File: src/rtl/uart_pkg.sv
// uart_pkg: state encoding and default line parameters shared by the UART TX and RX paths
package uart_pkg;
  typedef enum logic [2:0] {IDLE, START, DATA, PARITY, STOP} uart_state_t;
  localparam int DEF_CLKS_PER_BIT = 434;
  localparam int DEF_DATA_BITS = 8;
endpackage

File: src/rtl/uart_tx_serializer_if.sv
// uart_tx_serializer_if: load handshake and serial output of the TX serializer
// d/ld: word and load strobe from the holder; busy/done/tx: frame status and serial line
interface uart_tx_serializer_if #(parameter int DATA_BITS = 8);
  logic [DATA_BITS-1:0] d;
  logic ld;
  logic busy;
  logic done;
  logic tx;
  modport master (output d, ld, input busy, done, tx);
  modport slave (input d, ld, output busy, done, tx);
endinterface

File: src/rtl/uart_baud_gen.sv
// uart_baud_gen: bit-period timer; tick is high on the last clk of each bit period
// clk/clr: clock and async reset; restart: hold counter at 0; tick: bit boundary
module uart_baud_gen
  import uart_pkg::*;
#(parameter int CLKS_PER_BIT = DEF_CLKS_PER_BIT)
(
  input  logic clk,
  input  logic clr,
  input  logic restart,
  output logic tick
);
  localparam int W = $clog2(CLKS_PER_BIT);
  localparam logic [W-1:0] LAST = W'(CLKS_PER_BIT - 1);
  logic [W-1:0] cnt;
  assign tick = cnt == LAST;
  always_ff @(posedge clk or posedge clr)
    if (clr) cnt <= '0;
    else cnt <= (restart || tick) ? '0 : cnt + 1'b1;
endmodule

File: src/rtl/uart_tx_serializer.sv
// uart_tx_serializer: serialises a parallel word into a start/data/parity/stop UART frame
// clk/clr: clock and async reset; bus: d/ld load side, busy/done/tx status and line
module uart_tx_serializer
  import uart_pkg::*;
#(
  parameter int CLKS_PER_BIT = DEF_CLKS_PER_BIT,
  parameter int DATA_BITS = DEF_DATA_BITS,
  parameter int PARITY_EN = 0,
  parameter int PARITY_ODD = 0,
  parameter int STOP_BITS = 1
)
(
  input logic clk,
  input logic clr,
  uart_tx_serializer_if.slave bus
);
  localparam int BW = $clog2(DATA_BITS + 1);
  localparam logic [BW-1:0] LAST_BIT = BW'(DATA_BITS - 1);
  localparam logic STOP_LAST = 1'(STOP_BITS - 1);
  uart_state_t state, state_n;
  logic [DATA_BITS-1:0] shreg, shreg_n;
  logic [BW-1:0] bit_cnt, bit_cnt_n;
  logic stop_cnt, stop_cnt_n;
  logic par, par_n;
  logic tx, tx_n;
  logic done;
  logic tick;
  uart_baud_gen #(.CLKS_PER_BIT(CLKS_PER_BIT)) u_baud (
    .clk(clk),
    .clr(clr),
    .restart(state == IDLE),
    .tick(tick)
  );
  always_ff @(posedge clk or posedge clr)
    if (clr) begin
      state <= IDLE;
      shreg <= '0;
      bit_cnt <= '0;
      stop_cnt <= 1'b0;
      par <= 1'b0;
      tx <= 1'b1;
    end else begin
      state <= state_n;
      shreg <= shreg_n;
      bit_cnt <= bit_cnt_n;
      stop_cnt <= stop_cnt_n;
      par <= par_n;
      tx <= tx_n;
    end
  // tx_n is the line level for the next bit, so tx leaves a flop with no output logic
  always_comb begin
    state_n = state;
    shreg_n = shreg;
    bit_cnt_n = bit_cnt;
    stop_cnt_n = stop_cnt;
    par_n = par;
    tx_n = tx;
    done = 1'b0;
    case (state)
      IDLE: if (bus.ld) begin
        state_n = START;
        shreg_n = bus.d;
        par_n = ^bus.d ^ 1'(PARITY_ODD);
        tx_n = 1'b0;
      end
      START: if (tick) begin
        state_n = DATA;
        bit_cnt_n = '0;
        tx_n = shreg[0];
      end
      DATA: if (tick) begin
        shreg_n = shreg >> 1;
        if (bit_cnt == LAST_BIT) begin
          state_n = (PARITY_EN != 0) ? PARITY : STOP;
          bit_cnt_n = '0;
          stop_cnt_n = 1'b0;
          tx_n = (PARITY_EN != 0) ? par : 1'b1;
        end else begin
          bit_cnt_n = bit_cnt + 1'b1;
          tx_n = shreg[1];
        end
      end
      PARITY: if (tick) begin
        state_n = STOP;
        stop_cnt_n = 1'b0;
        tx_n = 1'b1;
      end
      STOP: if (tick) begin
        done = stop_cnt == STOP_LAST;
        state_n = done ? IDLE : STOP;
        stop_cnt_n = 1'b1;
        tx_n = 1'b1;
      end
      default: state_n = IDLE;
    endcase
  end
  assign bus.tx = tx;
  assign bus.busy = state != IDLE;
  assign bus.done = done;
endmodule

File: src/flat_wrapper.sv
// flat-port wrapper written by rule: the top's interface ports become plain ports
module uart_tx_serializer_flat import uart_pkg::*;
#(
  parameter int CLKS_PER_BIT = DEF_CLKS_PER_BIT,
  parameter int DATA_BITS = DEF_DATA_BITS,
  parameter int PARITY_EN = 0,
  parameter int PARITY_ODD = 0,
  parameter int STOP_BITS = 1
)
  (clk, clr, bus_d, bus_ld, bus_busy, bus_done, bus_tx);
  uart_tx_serializer_if #(.DATA_BITS(DATA_BITS)) bus_i ();
  input logic clk;
  input logic clr;
  input wire logic [$bits(bus_i.d)-1:0] bus_d;
  input wire logic [$bits(bus_i.ld)-1:0] bus_ld;
  output wire logic [$bits(bus_i.busy)-1:0] bus_busy;
  output wire logic [$bits(bus_i.done)-1:0] bus_done;
  output wire logic [$bits(bus_i.tx)-1:0] bus_tx;
  assign bus_i.d = bus_d;
  assign bus_i.ld = bus_ld;
  assign bus_busy = bus_i.busy;
  assign bus_done = bus_i.done;
  assign bus_tx = bus_i.tx;
  uart_tx_serializer #(.CLKS_PER_BIT(CLKS_PER_BIT), .DATA_BITS(DATA_BITS), .PARITY_EN(PARITY_EN), .PARITY_ODD(PARITY_ODD), .STOP_BITS(STOP_BITS)) u_core (.clk(clk), .clr(clr), .bus(bus_i));
endmodule
File: config.mk
export PLATFORM = ihp-sg13g2
export DESIGN_NAME = uart_tx_serializer_flat
export DESIGN_NICKNAME = d
export VERILOG_FILES = /design/src/rtl/uart_pkg.sv /design/src/rtl/uart_tx_serializer_if.sv /design/src/rtl/uart_baud_gen.sv /design/src/rtl/uart_tx_serializer.sv /design/src/flat_wrapper.sv
export SDC_FILE = /design/constraint.sdc
export NUM_CORES = 1
export LEC_CHECK = 0
export ABC_CLOCK_PERIOD_IN_PS = 1000
export BUFFER_PORTS_ARGS = -buffer_cell sg13g2_buf_2
export CAP_MARGIN = 10
export CELL_PAD_IN_SITES_DETAIL_PLACEMENT = 1
export CELL_PAD_IN_SITES_GLOBAL_PLACEMENT = 1
export CORE_ASPECT_RATIO = 0.8
export CORE_UTILIZATION = 44
export CTS_BUF_LIST = sg13g2_buf_2
export CTS_CLUSTER_DIAMETER = 80
export DETAILED_ROUTE_END_ITERATION = 8
export PLACE_DENSITY = 0.86
export SLEW_MARGIN = 20
export SYNTH_ARGS = -nofsm -noshare
export SYNTH_HDL_FRONTEND = slang
export SYNTH_SLANG_ARGS = --single-unit
File: constraint.sdc
create_clock -name clk -period 1 [get_ports clk]
set_input_delay 0 -clock clk [delete_from_list [all_inputs] [get_ports clk]]
set_output_delay 0 -clock clk [all_outputs]
set_load 0.01 [all_outputs]
Word-level counts from Yosys, hierarchy flattened
Index checks and enable logic that the tools add are counted.
{ "classes": {"n_bitwise": 1, "add_sub_neg": 2, "n_reduce_logical": 13, "mux": 28, "eq_ne": 13} }
{ "op_table": {"columns": ["cell", "count"], "rows": [
  ["3-bit 2-to-1 mux", 7],
  ["8-bit 2-to-1 mux", 2],
  ["8-bit one-hot mux with 2 select lines", 1],
  ["3-bit one-hot mux with 5 select lines", 1],
  ["4-bit 2-to-1 mux", 3],
  ["1-bit 2-to-1 mux", 10],
  ["2-bit != test, second input constant", 5],
  ["5-bit AND reduction", 2],
  ["9-bit by 1-bit adder with 9-bit output, second input constant", 1],
  ["9-bit equality test, second input constant", 1],
  ["9-bit 2-to-1 mux", 1],
  ["4-bit one-hot mux with 2 select lines", 1],
  ["3-bit by 2-bit equality test with 1-bit output, second input constant", 2],
  ["3-bit AND reduction", 2],
  ["6-bit AND reduction", 1],
  ["3-bit nonzero test", 2],
  ["4-bit by 1-bit adder with 4-bit output, second input constant", 1],
  ["4-bit by 3-bit equality test with 1-bit output, second input constant", 1],
  ["2-bit by 1-bit != test with 1-bit output, second input constant", 2],
  ["1-bit one-hot mux with 4 select lines", 1],
  ["2-bit nonzero test", 2],
  ["4-bit nonzero test", 1],
  ["3-bit by 1-bit equality test with 1-bit output, second input constant", 1],
  ["3-bit equality test, second input constant", 1],
  ["5 further kinds", 5]
]} }
{ "word_totals": {"out_inout_bits": 3, "elab_cells": 63, "ff_bits": 26, "input_bits": 11} }

Logic depth before layout (Yosys ltp)
Gate-level depths: netlist (run 1).
{ "logic_depth": {"ltp_word": 4, "mapped_depth": 7, "ltp_nobuf": 6} }

By module
A second synthesis (run 1) with hierarchy kept.
{ "hier_totals": {"hier_cells": 137, "hier_area_um2": 2523.8} }
{ "modules_own_cells": {"columns": ["mod", "area_each_um2", "seq_area_each_um2", "cells_each", "n_inst"], "rows": [
  ["uart_tx_serializer", 1714.6, 832.8, 90, 1],
  ["uart_baud_gen", 809.2, 440.9, 47, 1]
]} }

Worst setup path before layout (run 1)
OpenSTA, ideal clock, no wires.
{ "synth_timing": {"path_kind": "register to register", "start": "register u_core.u_baud.cnt[4]", "end": "register u_core.shreg[6]", "slack_ps": 2, "n_path_buf": 0, "required_time_ps": 878, "arrival_ps": 877, "synth_period_minus_slack_ps": 998, "setup_ps": 122, "path_stages_with_launch": 5, "path_cell_list": "dfrbpq_1 and4_1 nand4_1 a21oi_2 mux2_1"} }
{ "synth_between": {"elab_chain_cells": 3} }
{ "synth_rtl": {"columns": ["item", "line", "text"], "rows": [
  ["from (decl)", "uart_baud_gen.sv:14", "logic [W-1:0] cnt;"],
  ["from (signal assigned)", "uart_baud_gen.sv:18", "else cnt <= (restart || tick) ? '0 : cnt + 1'b1;"],
  ["9-bit equality test", "uart_baud_gen.sv:15", "assign tick = cnt == LAST;"],
  ["2-bit != test (no source line)", null, null],
  ["3-bit AND reduction (no source line)", null, null],
  ["to (signal assigned)", "uart_tx_serializer.sv:44", "shreg <= shreg_n;"],
  ["to (decl)", "uart_tx_serializer.sv:21", "logic [DATA_BITS-1:0] shreg, shreg_n;"]
]} }
Every way passes these cells.
A chain may end at the register's enable or synchronous reset.

Worst setup path after layout (run 1)
{ "layout_timing": {"start": "register u_core.u_baud.cnt[2]", "end": "register u_core.bit_cnt[1]"} }
{ "layout_between": {"elab_chain_cells": 3, "elab_cells_between_ends": 4, "classes_between": "eq/ne (3); reduce/logical (1)"} }
{ "layout_rtl": {"columns": ["item", "line", "text"], "rows": [
  ["9-bit equality test (*)", "uart_baud_gen.sv:15", null],
  ["2-bit != test (no source line)", null, null],
  ["3-bit AND reduction (no source line) (*)", null, null],
  ["to (signal assigned)", "uart_tx_serializer.sv:45", "bit_cnt <= bit_cnt_n;"],
  ["to (decl)", "uart_tx_serializer.sv:22", "logic [BW-1:0] bit_cnt, bit_cnt_n;"]
]} }
Every way passes the cells marked *; elsewhere a longest branch is shown, timed or not.

==> out/results.txt, run 1 <==
The flow ran to the end, but the final reports show violations. The final reports fail on setup timing. The class of the most critical setup path is register to register.

The region available for standard cell placement spans 5490 um2. Dividing the detail-routed via count by the number of cells gives 6.52. In this run, CTS created clock tree buffers numbering 5. From left edge to right edge, the die measures 121 um. The tools report the initial core utilization as 0.471.

The cell area after synthesis is 2590 um2, and the combined area of the multi-input logic cells is 1280 um2. Setup repair after global routing could not meet its margin everywhere. Dividing total power by cell area gives a power density of 840 nW/um2. For this design, the CTS-stage hold fixing added 0 buffers. Measured in cells, the most critical reg-to-reg path has a length of 6. The compound-gate portion of the synthesized area was 0.112.

Ranked by total cell area, the synthesized netlist is headed by dfrbpq_1, mux2_1, nor2_1. The xor/xnor cell area share of the yosys netlist is 0.0449. The tools report the via count of the first global-routing pass as 1,413. Entering global routing, the biggest net connects 9 pins.

The fraction of post-synthesis cell area in the top cell type by area was 0.492; the number of nets produced by synthesis was 160. Final worst-path setup slack: -0.104 ns. Cell type with the highest aggregate area in the netlist: dfrbpq_1. For the final database, setup skew stands at 0.0127 ns. Once detail routing completed, the nets flagged for antenna violations numbered 0. The logs give 0 for the max-fanout violation count and 24 for the number of endpoints failing setup at the final stage.

The peak fanout along the critical path works out to 7. In this run the number of H-tree levels came out at 2. Main flop type after synthesis: dfrbpq_1. The total wire length after detailed routing is 6.44 mm, and the multiplexer share of the synthesized area is 0.0982. The wire-length estimate of the detail-placed layout is 4.13 mm.

The tree is rooted in a buf_2. Across the VDD grid, the largest voltage drop is 6.17 mV. The tools report the final estimated routing congestion in global placement as 0.454. The area growth from synthesis to layout is 27.0%.

The number of placement rows is 17. The commonest cells after synthesis are dfrbpq_1, mux2_1, nor2_1. The maximum root-to-sink buffer count is 2. The worst-case hold slack was 0.0765 ns; the final max-slew violation count was 0.

Across the run, the number of max-cap violations was 0. The worst path in the final design needs a cycle of 1.10 ns, including I/O delays and setup. The number of sinks driven by the clock tree is 26, and the initial antenna violation count is 0.

The overall overflow remaining after global route was 0. Across all register-to-register paths, the minimum setup slack is -0.10 ns. The fill cell total of the finished layout is 368, and the global-route usage over all layers is 0.0661. The worst register-to-register path begins at u_core.u_baud.cnt[2]. Among all cell types in the netlist, the one instantiated most often is dfrbpq_1.

The worst setup path is launched from a register. The die is 104 um tall. The path with the worst hold slack has its endpoint at u_core.shreg[0]. The run gives 73 as the initial detailed-routing violation count. For the number of optimization iterations in the first detailed-route pass, the log shows 4. The warning count from the yosys run is 1. The simple logic cell fraction of the synthesized area was 0.207. The critical path starts at u_core.u_baud.cnt[2]. The number of hold violations in the final report came out at 0. The total placed instance area was 2930 um2. The logs give 14 for the I/O pin count and 1290 um2 for the sequential cell area in the final layout.

Nature of the critical path endpoint: a register. TritonCTS built the clock tree. The tools report the wire length of the first global-routing pass as 9.16 mm. After the last flow step, the layout net total stands at 219. The share of the clock period used by the worst path is 1.10, and the static leakage power is 134 nW. Synthesis inferred 26 register bits.

The run gives 906 MHz as the timing-limited maximum frequency. The tools report the capture point of the worst reg-to-reg path as u_core.bit_cnt[1]. Clock latency on the worst-skew pair, taken at its later pin, is 0.21 ns.

The fraction of layout cells with a size suffix above 1 came out at 0.303. The run gives 3290 um2 as the total non-filler cell area in the finished layout. Averaged over all synthesized cells, the footprint is 17.4 um2. The number of cells on the worst hold path is 3, and the number of instances in the synthesized netlist is 149. The routed length per instance is 31.0 um.

The routed layout has 1,356 vias. At the placement stage, the worst setup path has a slack of -0.0616 ns. Dominant combinational cell family by area after synthesis: simple AND/OR/NAND/NOR gates.

The start point of the worst hold path was bus_d[0]. Data arrives at the worst endpoint at 1.19 ns. STA puts the critical path data required time at 1.09 ns. The count of input and output buffers was 13. The tightest slew margin relative to the limit was 0.910; the register area share after synthesis was 0.492. The path class of the tightest hold or removal check is input port to register. The completed layout was analyzed and its total power is 2.76 mW. Inserted tap cell count: 0.

The slew at the pin with the worst max-slew slack was 0.225 ns; the diode insertion count for antenna repair was 0. The floorplan step defined a die boundary enclosing 12,500 um2. The number of distinct library cell variants in the gate-level netlist after synthesis is 32, and the detailed-route DRC error count is 0. The register clock-pin slew on the reported worst setup and hold paths came out at 0.09 ns.
==> repair_timing <==
item / 4_1_cts / 5_1_grt
setup buffers: 6 / 3
gates resized for setup: 19 / 20
pin swaps: 9 / 11
endpoints found under the setup margin: 18 / 23
==> layout by cell type (no fill, tap or decap), types with 4 or more instances in the layout <==
cell and count:
buf_1 31, buf_2 22, dfrbpq_1 17, mux2_1 14
inv_1 12, o21ai_1 11, nor2_2 9, dfrbpq_2 9
nand2b_1 6, nor2_1 6, nand2_1 6, xor2_1 6
buf_8 6, a21oi_1 5, nand4_1 4, a21o_1 4
==> logic make-up (layout without fill, tap and decap cells) <==
| family | count (synthesis) | in the layout |
|---|---|---|
| buffers and inverters | 16 | 75 |
| DFF | 26 | 26 |
| muxes | 14 | 14 |
| and+or+nand+nor | 57 | 57 |
| xor gates and xnor gates | 8 | 8 |
| AOI/OAI and AO/OA | 28 | 28 |
==> registers in the layout, summed over array words and instances (netlist names) <==
name	cells
u_core.bus.tx	1
u_core.bit_cnt	4
u_core.u_baud.cnt	9
u_core.state	3
u_core.shreg	8
u_core.stop_cnt	1
==> worst max-delay path by stage <==
stage / cells past startpoint / endpoint / slack [ns]
2_1_floorplan: 4 / u_core.shreg[6] / 0.002
3_3_place_gp: 5 / u_core.shreg[0] / 0.01
3_5_place_dp: 6 / u_core.bit_cnt[1] / -0.06
4_1_cts: 6 / u_core.bit_cnt[1] / -0.06
5_1_grt: 8 / u_core.state[2] / -0.19
6_report: 6 / u_core.bit_cnt[1] / -0.10
==> critical path, cell delays in order, from the launching register on <==
cell      delay [ns]
dfrbpq_2        0.21
buf_2           0.10
or3_1           0.20
nor4_2          0.12
buf_4           0.16
a22oi_1         0.09
o21ai_1         0.10
==> metal layers <==
metal | wire (um) | track usage
Metal2 | 3810 | 0.180
Metal3 | 2430 | 0.0930
Metal4 | 150 | 0.00111
Metal5 | 42 | 0
==> stage by stage <==
step / cells / util / setup TNS [ns]
floorplan: 149 / - / 0
global placement: 192 / 0.534 / 0
detailed placement: 192 / 0.534 / -0.466
CTS: 205 / 0.566 / -0.348
global route: 208 / 0.598 / -3.19
finish: 208 / 0.598 / -1.17
==> power breakdown <==
| group | internal, mW | total (mW) | switching [mW] |
|---|---|---|---|
| logic | 0.334 | 0.643 | 0.309 |
| registers | 1.68 | 1.79 | 0.103 |
| clock network | 0.107 | 0.330 | 0.223 |
| total | 2.12 | 2.76 | 0.635 |
==> cell type report <==
type	instances	share of cell area
repair buffers	57	0.181
multi-input cells	107	0.390
clock buffers	5	0.0138
clock inverters	2	0.00331
inverters	11	0.0188
flip-flops and latches	26	0.393
No activity file was read; power rests on OpenSTA's default activity.
==> run 2: changes to the inputs <==
Settings changed: SYNTH_HIERARCHICAL from default to 1.
==> out/results.txt, run 2 <==
The run finished, with violations left. The checks that failed: setup timing. Together, buffers and inverters on the worst path number 2. The logs give 0.468 for the initial core utilization and 5 for the warning count from the yosys run. The max-fanout violation count is 0, and the die outline width is 120 um. The core area is 5400 um2. The share of the clock period used by the worst path is 1.25. The detailed-route DRC error count was 0; the total power after layout was 1.74 mW. The die is 103 um tall.

The mean cell area of the mapped netlist works out to 18.4 um2. The tools report the number of endpoints failing setup at the final stage as 25. The logs give 148 for the number of nets produced by synthesis and 62 for the initial detailed-routing violation count. The congestion estimate from routability-driven global placement came to 0.480. The number of synthesized register bits is 26, and the number of hold violations in the final report is 0. The total wire length after detailed routing came out at 4.66 mm. The power density over the cells works out to 600 nW/um2. The multiplexer share of the synthesized area is 0.108. The worst reg-to-reg path cell count works out to 8. The worst setup path is captured at a register.

The largest net degree at the start of global routing came out at 9. Number of cells on the worst hold path: 3. By area the synthesized netlist is led by dfrbpq_1, mux2_1, buf_16. STA classifies the critical path startpoint as a register. Counting every instance in the synthesized netlist gives 137. The run gives 0 as the final max-slew violation count.

The clock root buffer is buf_2. The net count of the finished layout is 199. 14 I/O pins were placed. The synthesis-to-layout area growth was 15.0%; the number of placement rows was 17. The largest individual stage delay along the critical path comes from the cell or4_1. Walking the worst path, the cells encountered are nand2b_1 > or4_1 > nor2_2 > buf_1 > and2_1 > o21ai_1 > buf_4 > mux2_1. Cell area after synthesis: 2520 um2.

The endpoint identified for the worst register-to-register timing path is u_core/shreg[6]. The count of input and output buffers is 13. The initial antenna violation count is 0. The worst hold path class was input port to register. The clock buffer count from CTS was 5.

The largest registers in the layout are u_core/u_baud/cnt (9), u_core/shreg (8), u_core/bit_cnt (4). The register containing the most flip-flops in the final layout is u_core/u_baud/cnt. The critical path is of the register to register type. Cell family with the largest share of critical-path delay: simple AND/OR/NAND/NOR gates.

In the routed layout, each cell is associated on average with a via count of 6.02. For the number of optimization iterations in the first detailed-route pass, the log shows 4. The tightest slew margin relative to the limit was 0.905.

In the synthesized netlist, the cells that appear most often are dfrbpq_1, mux2_1, nor2_1. Dividing the detail-routed wire length by the instance count gives 24.8 um. After clock tree synthesis, the clock-pin slew on the worst setup and hold paths is 0.08 ns. The xor/xnor cell area share of the yosys netlist came out at 0.0403. For hold timing, the worst endpoint is u_core/shreg[2].

Fraction of layout cells with a size suffix above 1: 0.197. The register with the most flip-flops in the layout has 9 of them. The H-tree was split into 2 levels. At the worst endpoint, the arrival time is 1.34 ns. The main flop type after synthesis was dfrbpq_1. The run gives 1,278 as the via count of the first global-routing pass. Across the run, the number of max-cap violations was 0. The library cell used most frequently in the layout, excluding fill and tap cells, is buf_1. After synthesis, the largest family of logic cells by area is simple AND/OR/NAND/NOR gates. The required time reported for the critical path endpoint came out at 1.09 ns. The worst path needs 1.25 ns of the cycle, external delays included. On the worst path, the slowest cell contributes a delay of 0.23 ns. Setup repair after global routing could not meet its margin everywhere. TritonCTS built the clock tree.

IR analysis of the VDD net gives a maximum drop of 2.85 mV. The diode insertion count for antenna repair was 0; the setup slack of the most critical reg-to-reg path was -0.25 ns. The compound-gate portion of the synthesized area is 0.0891.

The simple logic cell fraction of the synthesized area came out at 0.186. Summing all placed instances gives a cell area of 2740 um2. The tools report the final worst-path setup slack as -0.248 ns.

Clock skew on the completed layout was measured at 0.0106 ns. The wire length of the first global-routing pass was 7.72 mm; the register area share after synthesis was 0.505. Along the worst path, the maximum fanout reaches 8. Across the placement rows, the number of tap cells is 0. The fraction of post-synthesis cell area in the top cell type by area is 0.505, and the overall overflow remaining after global route is 0. The detail route stage leaves a number of antenna-violating nets equal to 0.

The worst register-to-register path begins at u_core/u_baud/cnt[1]. At the pin with the least slew margin, the transition time is 0.237 ns. Detailed placement ended at an HPWL of 3.59 mm.

The tree built by TritonCTS fans out to 26 sinks. The global-route usage over all layers came out at 0.0565. Start point of the worst hold path: bus_d[2]. Summing all non-filler instances in the final layout gives an area of 2900 um2.

dfrbpq_1 is the most common cell in the netlist. In the layout the commonest cells are buf_1, buf_2, dfrbpq_1, mux2_1, inv_1. The synthesized design spends more area on one cell type than any other, namely dfrbpq_1.

Across all layers, the routed design uses 1,131 vias. Timing would allow up to 801 MHz. The run gives 2 as the maximum root-to-sink buffer count. The synthesized netlist contains 27 unique library cells. Die footprint: 12,300 um2.

The run gives 151 nW as the static leakage power. The later pin in the worst-skew pair is clocked with a latency of 0.21 ns.
## run 2: cell types whose count changed in the layout (fill, tap and decap cells not counted), moves of 4 or more
cell,before,now
buf_1,31,27
nor2_1,6,10
dfrbpq_2,9,5
buf_8,6,0
nor2_2,9,3
dfrbpq_1,17,21
## run 2: where the power goes
part / total (mW) / switching, mW / internal, mW
clock network: 0.323 / 0.216 / 0.107
registers: 1.37 / 0 / 1.37
logic: 0.0470 / 0.0218 / 0.0252
## run 2: worst reg2reg max path, stage by stage, from the launching register on
cell	delay, ns
dfrbpq_2	0.20
nand2b_1	0.10
or4_1	0.23
nor2_2	0.07
buf_1	0.07
and2_1	0.10
o21ai_1	0.09
buf_4	0.12
mux2_1	0.14
## run 2: worst max-delay path by stage
stage / startpoint / to / slack (ns) / cells past startpoint
after global placement: u_core/u_baud/cnt[5] / u_core/bit_cnt[2] / -0.12 / 8
after detailed placement: u_core/u_baud/cnt[8] / u_core/bit_cnt[2] / -0.17 / 8
after CTS: u_core/u_baud/cnt[8] / bus_done / -0.22 / 8
final: u_core/u_baud/cnt[1] / u_core/shreg[6] / -0.25 / 8
after global routing: u_core/u_baud/cnt[1] / bus_done / -0.37 / 8
after floorplan: u_core/u_baud/cnt[5] / u_core/shreg[1] / -0.14 / 8
## run 2: logic make-up (layout without fill, tap and decap cells)
family                    count (synthesis)  count (layout)
AOI/OAI and AO/OA                        23              23
xor gates and xnor gates                  7               7
buffers and inverters                    14              65
DFF                                      26              26
muxes                                    15              15
and+or+nand+nor                          52              52
## run 2: through the flow
| step | hold slack (ns) | TNS (ns) | setup slack [ns] | util | cells |
|---|---|---|---|---|---|
| 2_1_floorplan | 0.112 | -1.29 | -0.136 | - | 137 |
| 3_3_place_gp | 0.180 | -1.44 | -0.122 | 0.507 | 174 |
| 3_5_place_dp | 0.188 | -2.27 | -0.173 | 0.507 | 174 |
| 4_1_cts | 0.00160 | -2.96 | -0.218 | 0.532 | 186 |
| 5_1_grt | 0.0577 | -6.76 | -0.370 | 0.538 | 188 |
| 6_report | 0.0719 | -4.14 | -0.248 | 0.538 | 188 |
## run 2: cell type report
class,count,area (um2)
fill,373,2490
sequential,26,1280
multi-input combinational,97,1090
timing repair buffer,49,423
inverter,9,49.0
clock buffer,5,45.4
clock inverter,2,10.9
## run 2: routing by layer
metal / GRT usage / vias to the layer above / wire length, um
Metal4: 0 / 0 / 141
Metal1: - / 587 / -
Metal2: 0.144 / 523 / 2510
Metal5: 0 / - / 0
Metal3: 0.0879 / 21 / 2000
## run 2: timing repair
action,4_1_cts,5_1_grt
gates resized for setup,7,2
pin swaps,1,3
cloned,0,0
setup buffers,4,2
hold buffers,2,1
endpoints found under the setup margin,25,26
endpoints found under the hold margin,2,1
==> run 3: changes to the inputs <==
Settings changed: GPL_TIMING_DRIVEN from default to 0, SKIP_LAST_GASP from default to 1.
==> out/results.txt, run 3 (synthesis results as in run 2) <==
The run finished, with violations left. The final reports fail on setup timing. Leaving out fill and tap cells, the most frequent cells in the layout are buf_2, dfrbpq_1, buf_1, mux2_1. The tools report the nature of the critical path endpoint as a register. The worst setup path is of the register to register kind. The clock net in this run drives a total of 26 sinks. The power density over the cells is 575 nW/um2, and the total power after layout is 1.75 mW. Hold is met by 0.0218 ns. STA classifies the critical path startpoint as a register. The number of hold violations in the final report is 0.

The design received a total of 0 well taps at floorplan. The highest metal layer carrying signal wires in the routed design is Metal4. The largest registers in the layout are u_core/u_baud/cnt (9), u_core/shreg (8), u_core/bit_cnt (4). The critical path starts at u_core/u_baud/cnt[4]. Share of the clock period used by the worst path: 1.36. The library cell used most frequently in the layout, excluding fill and tap cells, is buf_2. The clock passes through at most 2 buffers. The diode insertion count for antenna repair is 0. The clock tree synthesis step divided the H-tree into 2 levels.

The total of max-cap violations was 0. The total placed instance area is 2710 um2. The arrival time of the worst setup path came out at 1.45 ns. The timing-limited maximum frequency is 738 MHz. Detailed routing inserted a total of 1,136 vias. The slowest stage of the critical path is the or4_1 cell. Minimum clock period after layout: 1.36 ns. STA puts the critical path data required time at 1.09 ns.

At the later pin of the worst-skew pair, clock insertion delay measures 0.21 ns. Buffers placed on the I/O ports in this run total 13. The worst hold path class was input port to asynchronous set/reset pin.

The overall die height is 103 um. The final core area utilization came out at 0.562. For the final HPWL from detailed placement, the log shows 3.38 mm. The flip-flop count of the largest register after layout came out at 9. For the initial core utilization, the log shows 0.468. Clock-pin slew was measured on the worst setup and hold paths at 0.08 ns. Overall overflow remaining after global route: 0. For this design the static power due to leakage is 150 nW. The logs give 3030 um2 for the total non-filler cell area in the finished layout and 66 for the initial detailed-routing violation count.

The tools report the tightest slew margin relative to the limit as 0.907. The detailed-route DRC error count was 0. The core area was 5400 um2; the largest net degree at the start of global routing was 9. Counting flops per register, the top entry is u_core/u_baud/cnt. The sequential cell area in the final layout was 1280 um2; the clock buffer count from CTS was 5.

Final max-slew violation count: 0. The count of nets left with antenna violations once routing finished came out at 0. In this design, the stage delay of the slowest critical-path cell is 0.23 ns. Setup violations remaining at the end of the flow were counted as 21. The run gives 0.0559 as the global-route usage over all layers. The via count of the first global-routing pass was 1,202; the Metal3 wirelength from detailed routing was 2.17 mm.

The startpoint identified for the worst register-to-register timing path is u_core/u_baud/cnt[4]. Traced cell by cell, the critical path runs through nand3_1 > or4_1 > nor2_2 > buf_8 > and2_2 > o21ai_1 > buf_4 > buf_16 > mux2_1. Peak fanout along the critical path: 8. In the final timing run, aggregate negative setup slack is -5.05 ns. The max-fanout violation count is 0, and the final worst-path setup slack is -0.355 ns. From synthesis to final layout, the design area changed by 20.2%. The worst-case vdd ir drop is 4.33 mV, and the die outline width is 120 um. The logs give 87 um for the Metal4 layer wire length in the routed design and 12,300 um2 for the die footprint. At the pin with the least slew margin, the transition time is 0.232 ns.

14 I/O pins were placed. Routability-driven placement finished with a final weighted congestion of 0.484. Fill cells in the final layout number 348.

TritonCTS built the clock tree. On the final layout, the worst clock skew is 0.00838 ns. For the initial antenna violation count, the log shows 0.

Setup repair after global routing could not meet its margin everywhere. The fraction of layout cells with a size suffix above 1 is 0.232, and the routed via count divided by cell count is 6.14. The first TritonRoute pass finished after 4 iterations. The first global-routing pass estimated 7.67 mm of wire. The number of placement rows is 17. The combined area of the multi-input logic cells is 1090 um2, and the total wire length after detailed routing is 4.79 mm.

The clock root buffer was buf_2. The detailed router put a total of 2.53 mm of wire on Metal2. The routed length per instance was 25.9 um; the number of nets in the layout was 196.
run 3: what timing repair did:
action                                  4_1_cts  5_1_grt
endpoints found under the hold margin         2        0
resized for setup                             9        9
setup buffers                                21       10
pin swaps                                     3       10
hold buffers                                  2        0
endpoints found under the setup margin       25       27
run 3: cell type report:
type	instances	share of cell area
flip-flops and latches	26	0.423
multi-input cells	97	0.359
repair buffers	42	0.141
plain buffers	4	0.0425
inverters	9	0.0161
clock buffers	5	0.0150
clock inverters	2	0.00359
run 3: stage by stage:
stage,setup WS (ns),std cells
6_report,-0.355,185
5_1_grt,-0.445,185
4_1_cts,-0.357,180
3_5_place_dp,-0.645,158
3_3_place_gp,-0.279,150
2_1_floorplan,-0.136,137
run 3: worst paths after layout:
kind | endpoint | slack (ns) | cells past startpoint
setup / recovery | u_core/shreg[6] | -0.36 | 9
hold / removal | u_core/u_baud/cnt[8] | 0.02 | 2
setup reg to reg | u_core/shreg[6] | -0.36 | 9
hold reg to reg | u_core/bit_cnt[3] | 0.29 | 1
max in group asynchronous | u_core/bit_cnt[1] | 0.38 | 4
min in group clk | u_core/shreg[3] | 0.07 | 3
run 3: where the power goes:
group          internal, mW  switching (mW)
Clock                 0.107           0.223
Sequential             1.37               0
Combinational        0.0232          0.0220
Total                  1.50           0.245
run 3: per-layer routing:
layer,vias to the layer above,GRT usage
Metal5,-,0
Metal4,0,0
Metal3,14,0.0870
Metal2,542,0.143
Metal1,580,-
run 3: worst max-delay path, delay by kind of cell (launching register included):
kind	cells	cell delay (ns)
AND/OR/NAND/NOR	4	0.54
buffers and inverters	3	0.29
flip-flops	1	0.21
multiplexers	1	0.13
AO/OA/AOI/OAI	1	0.08
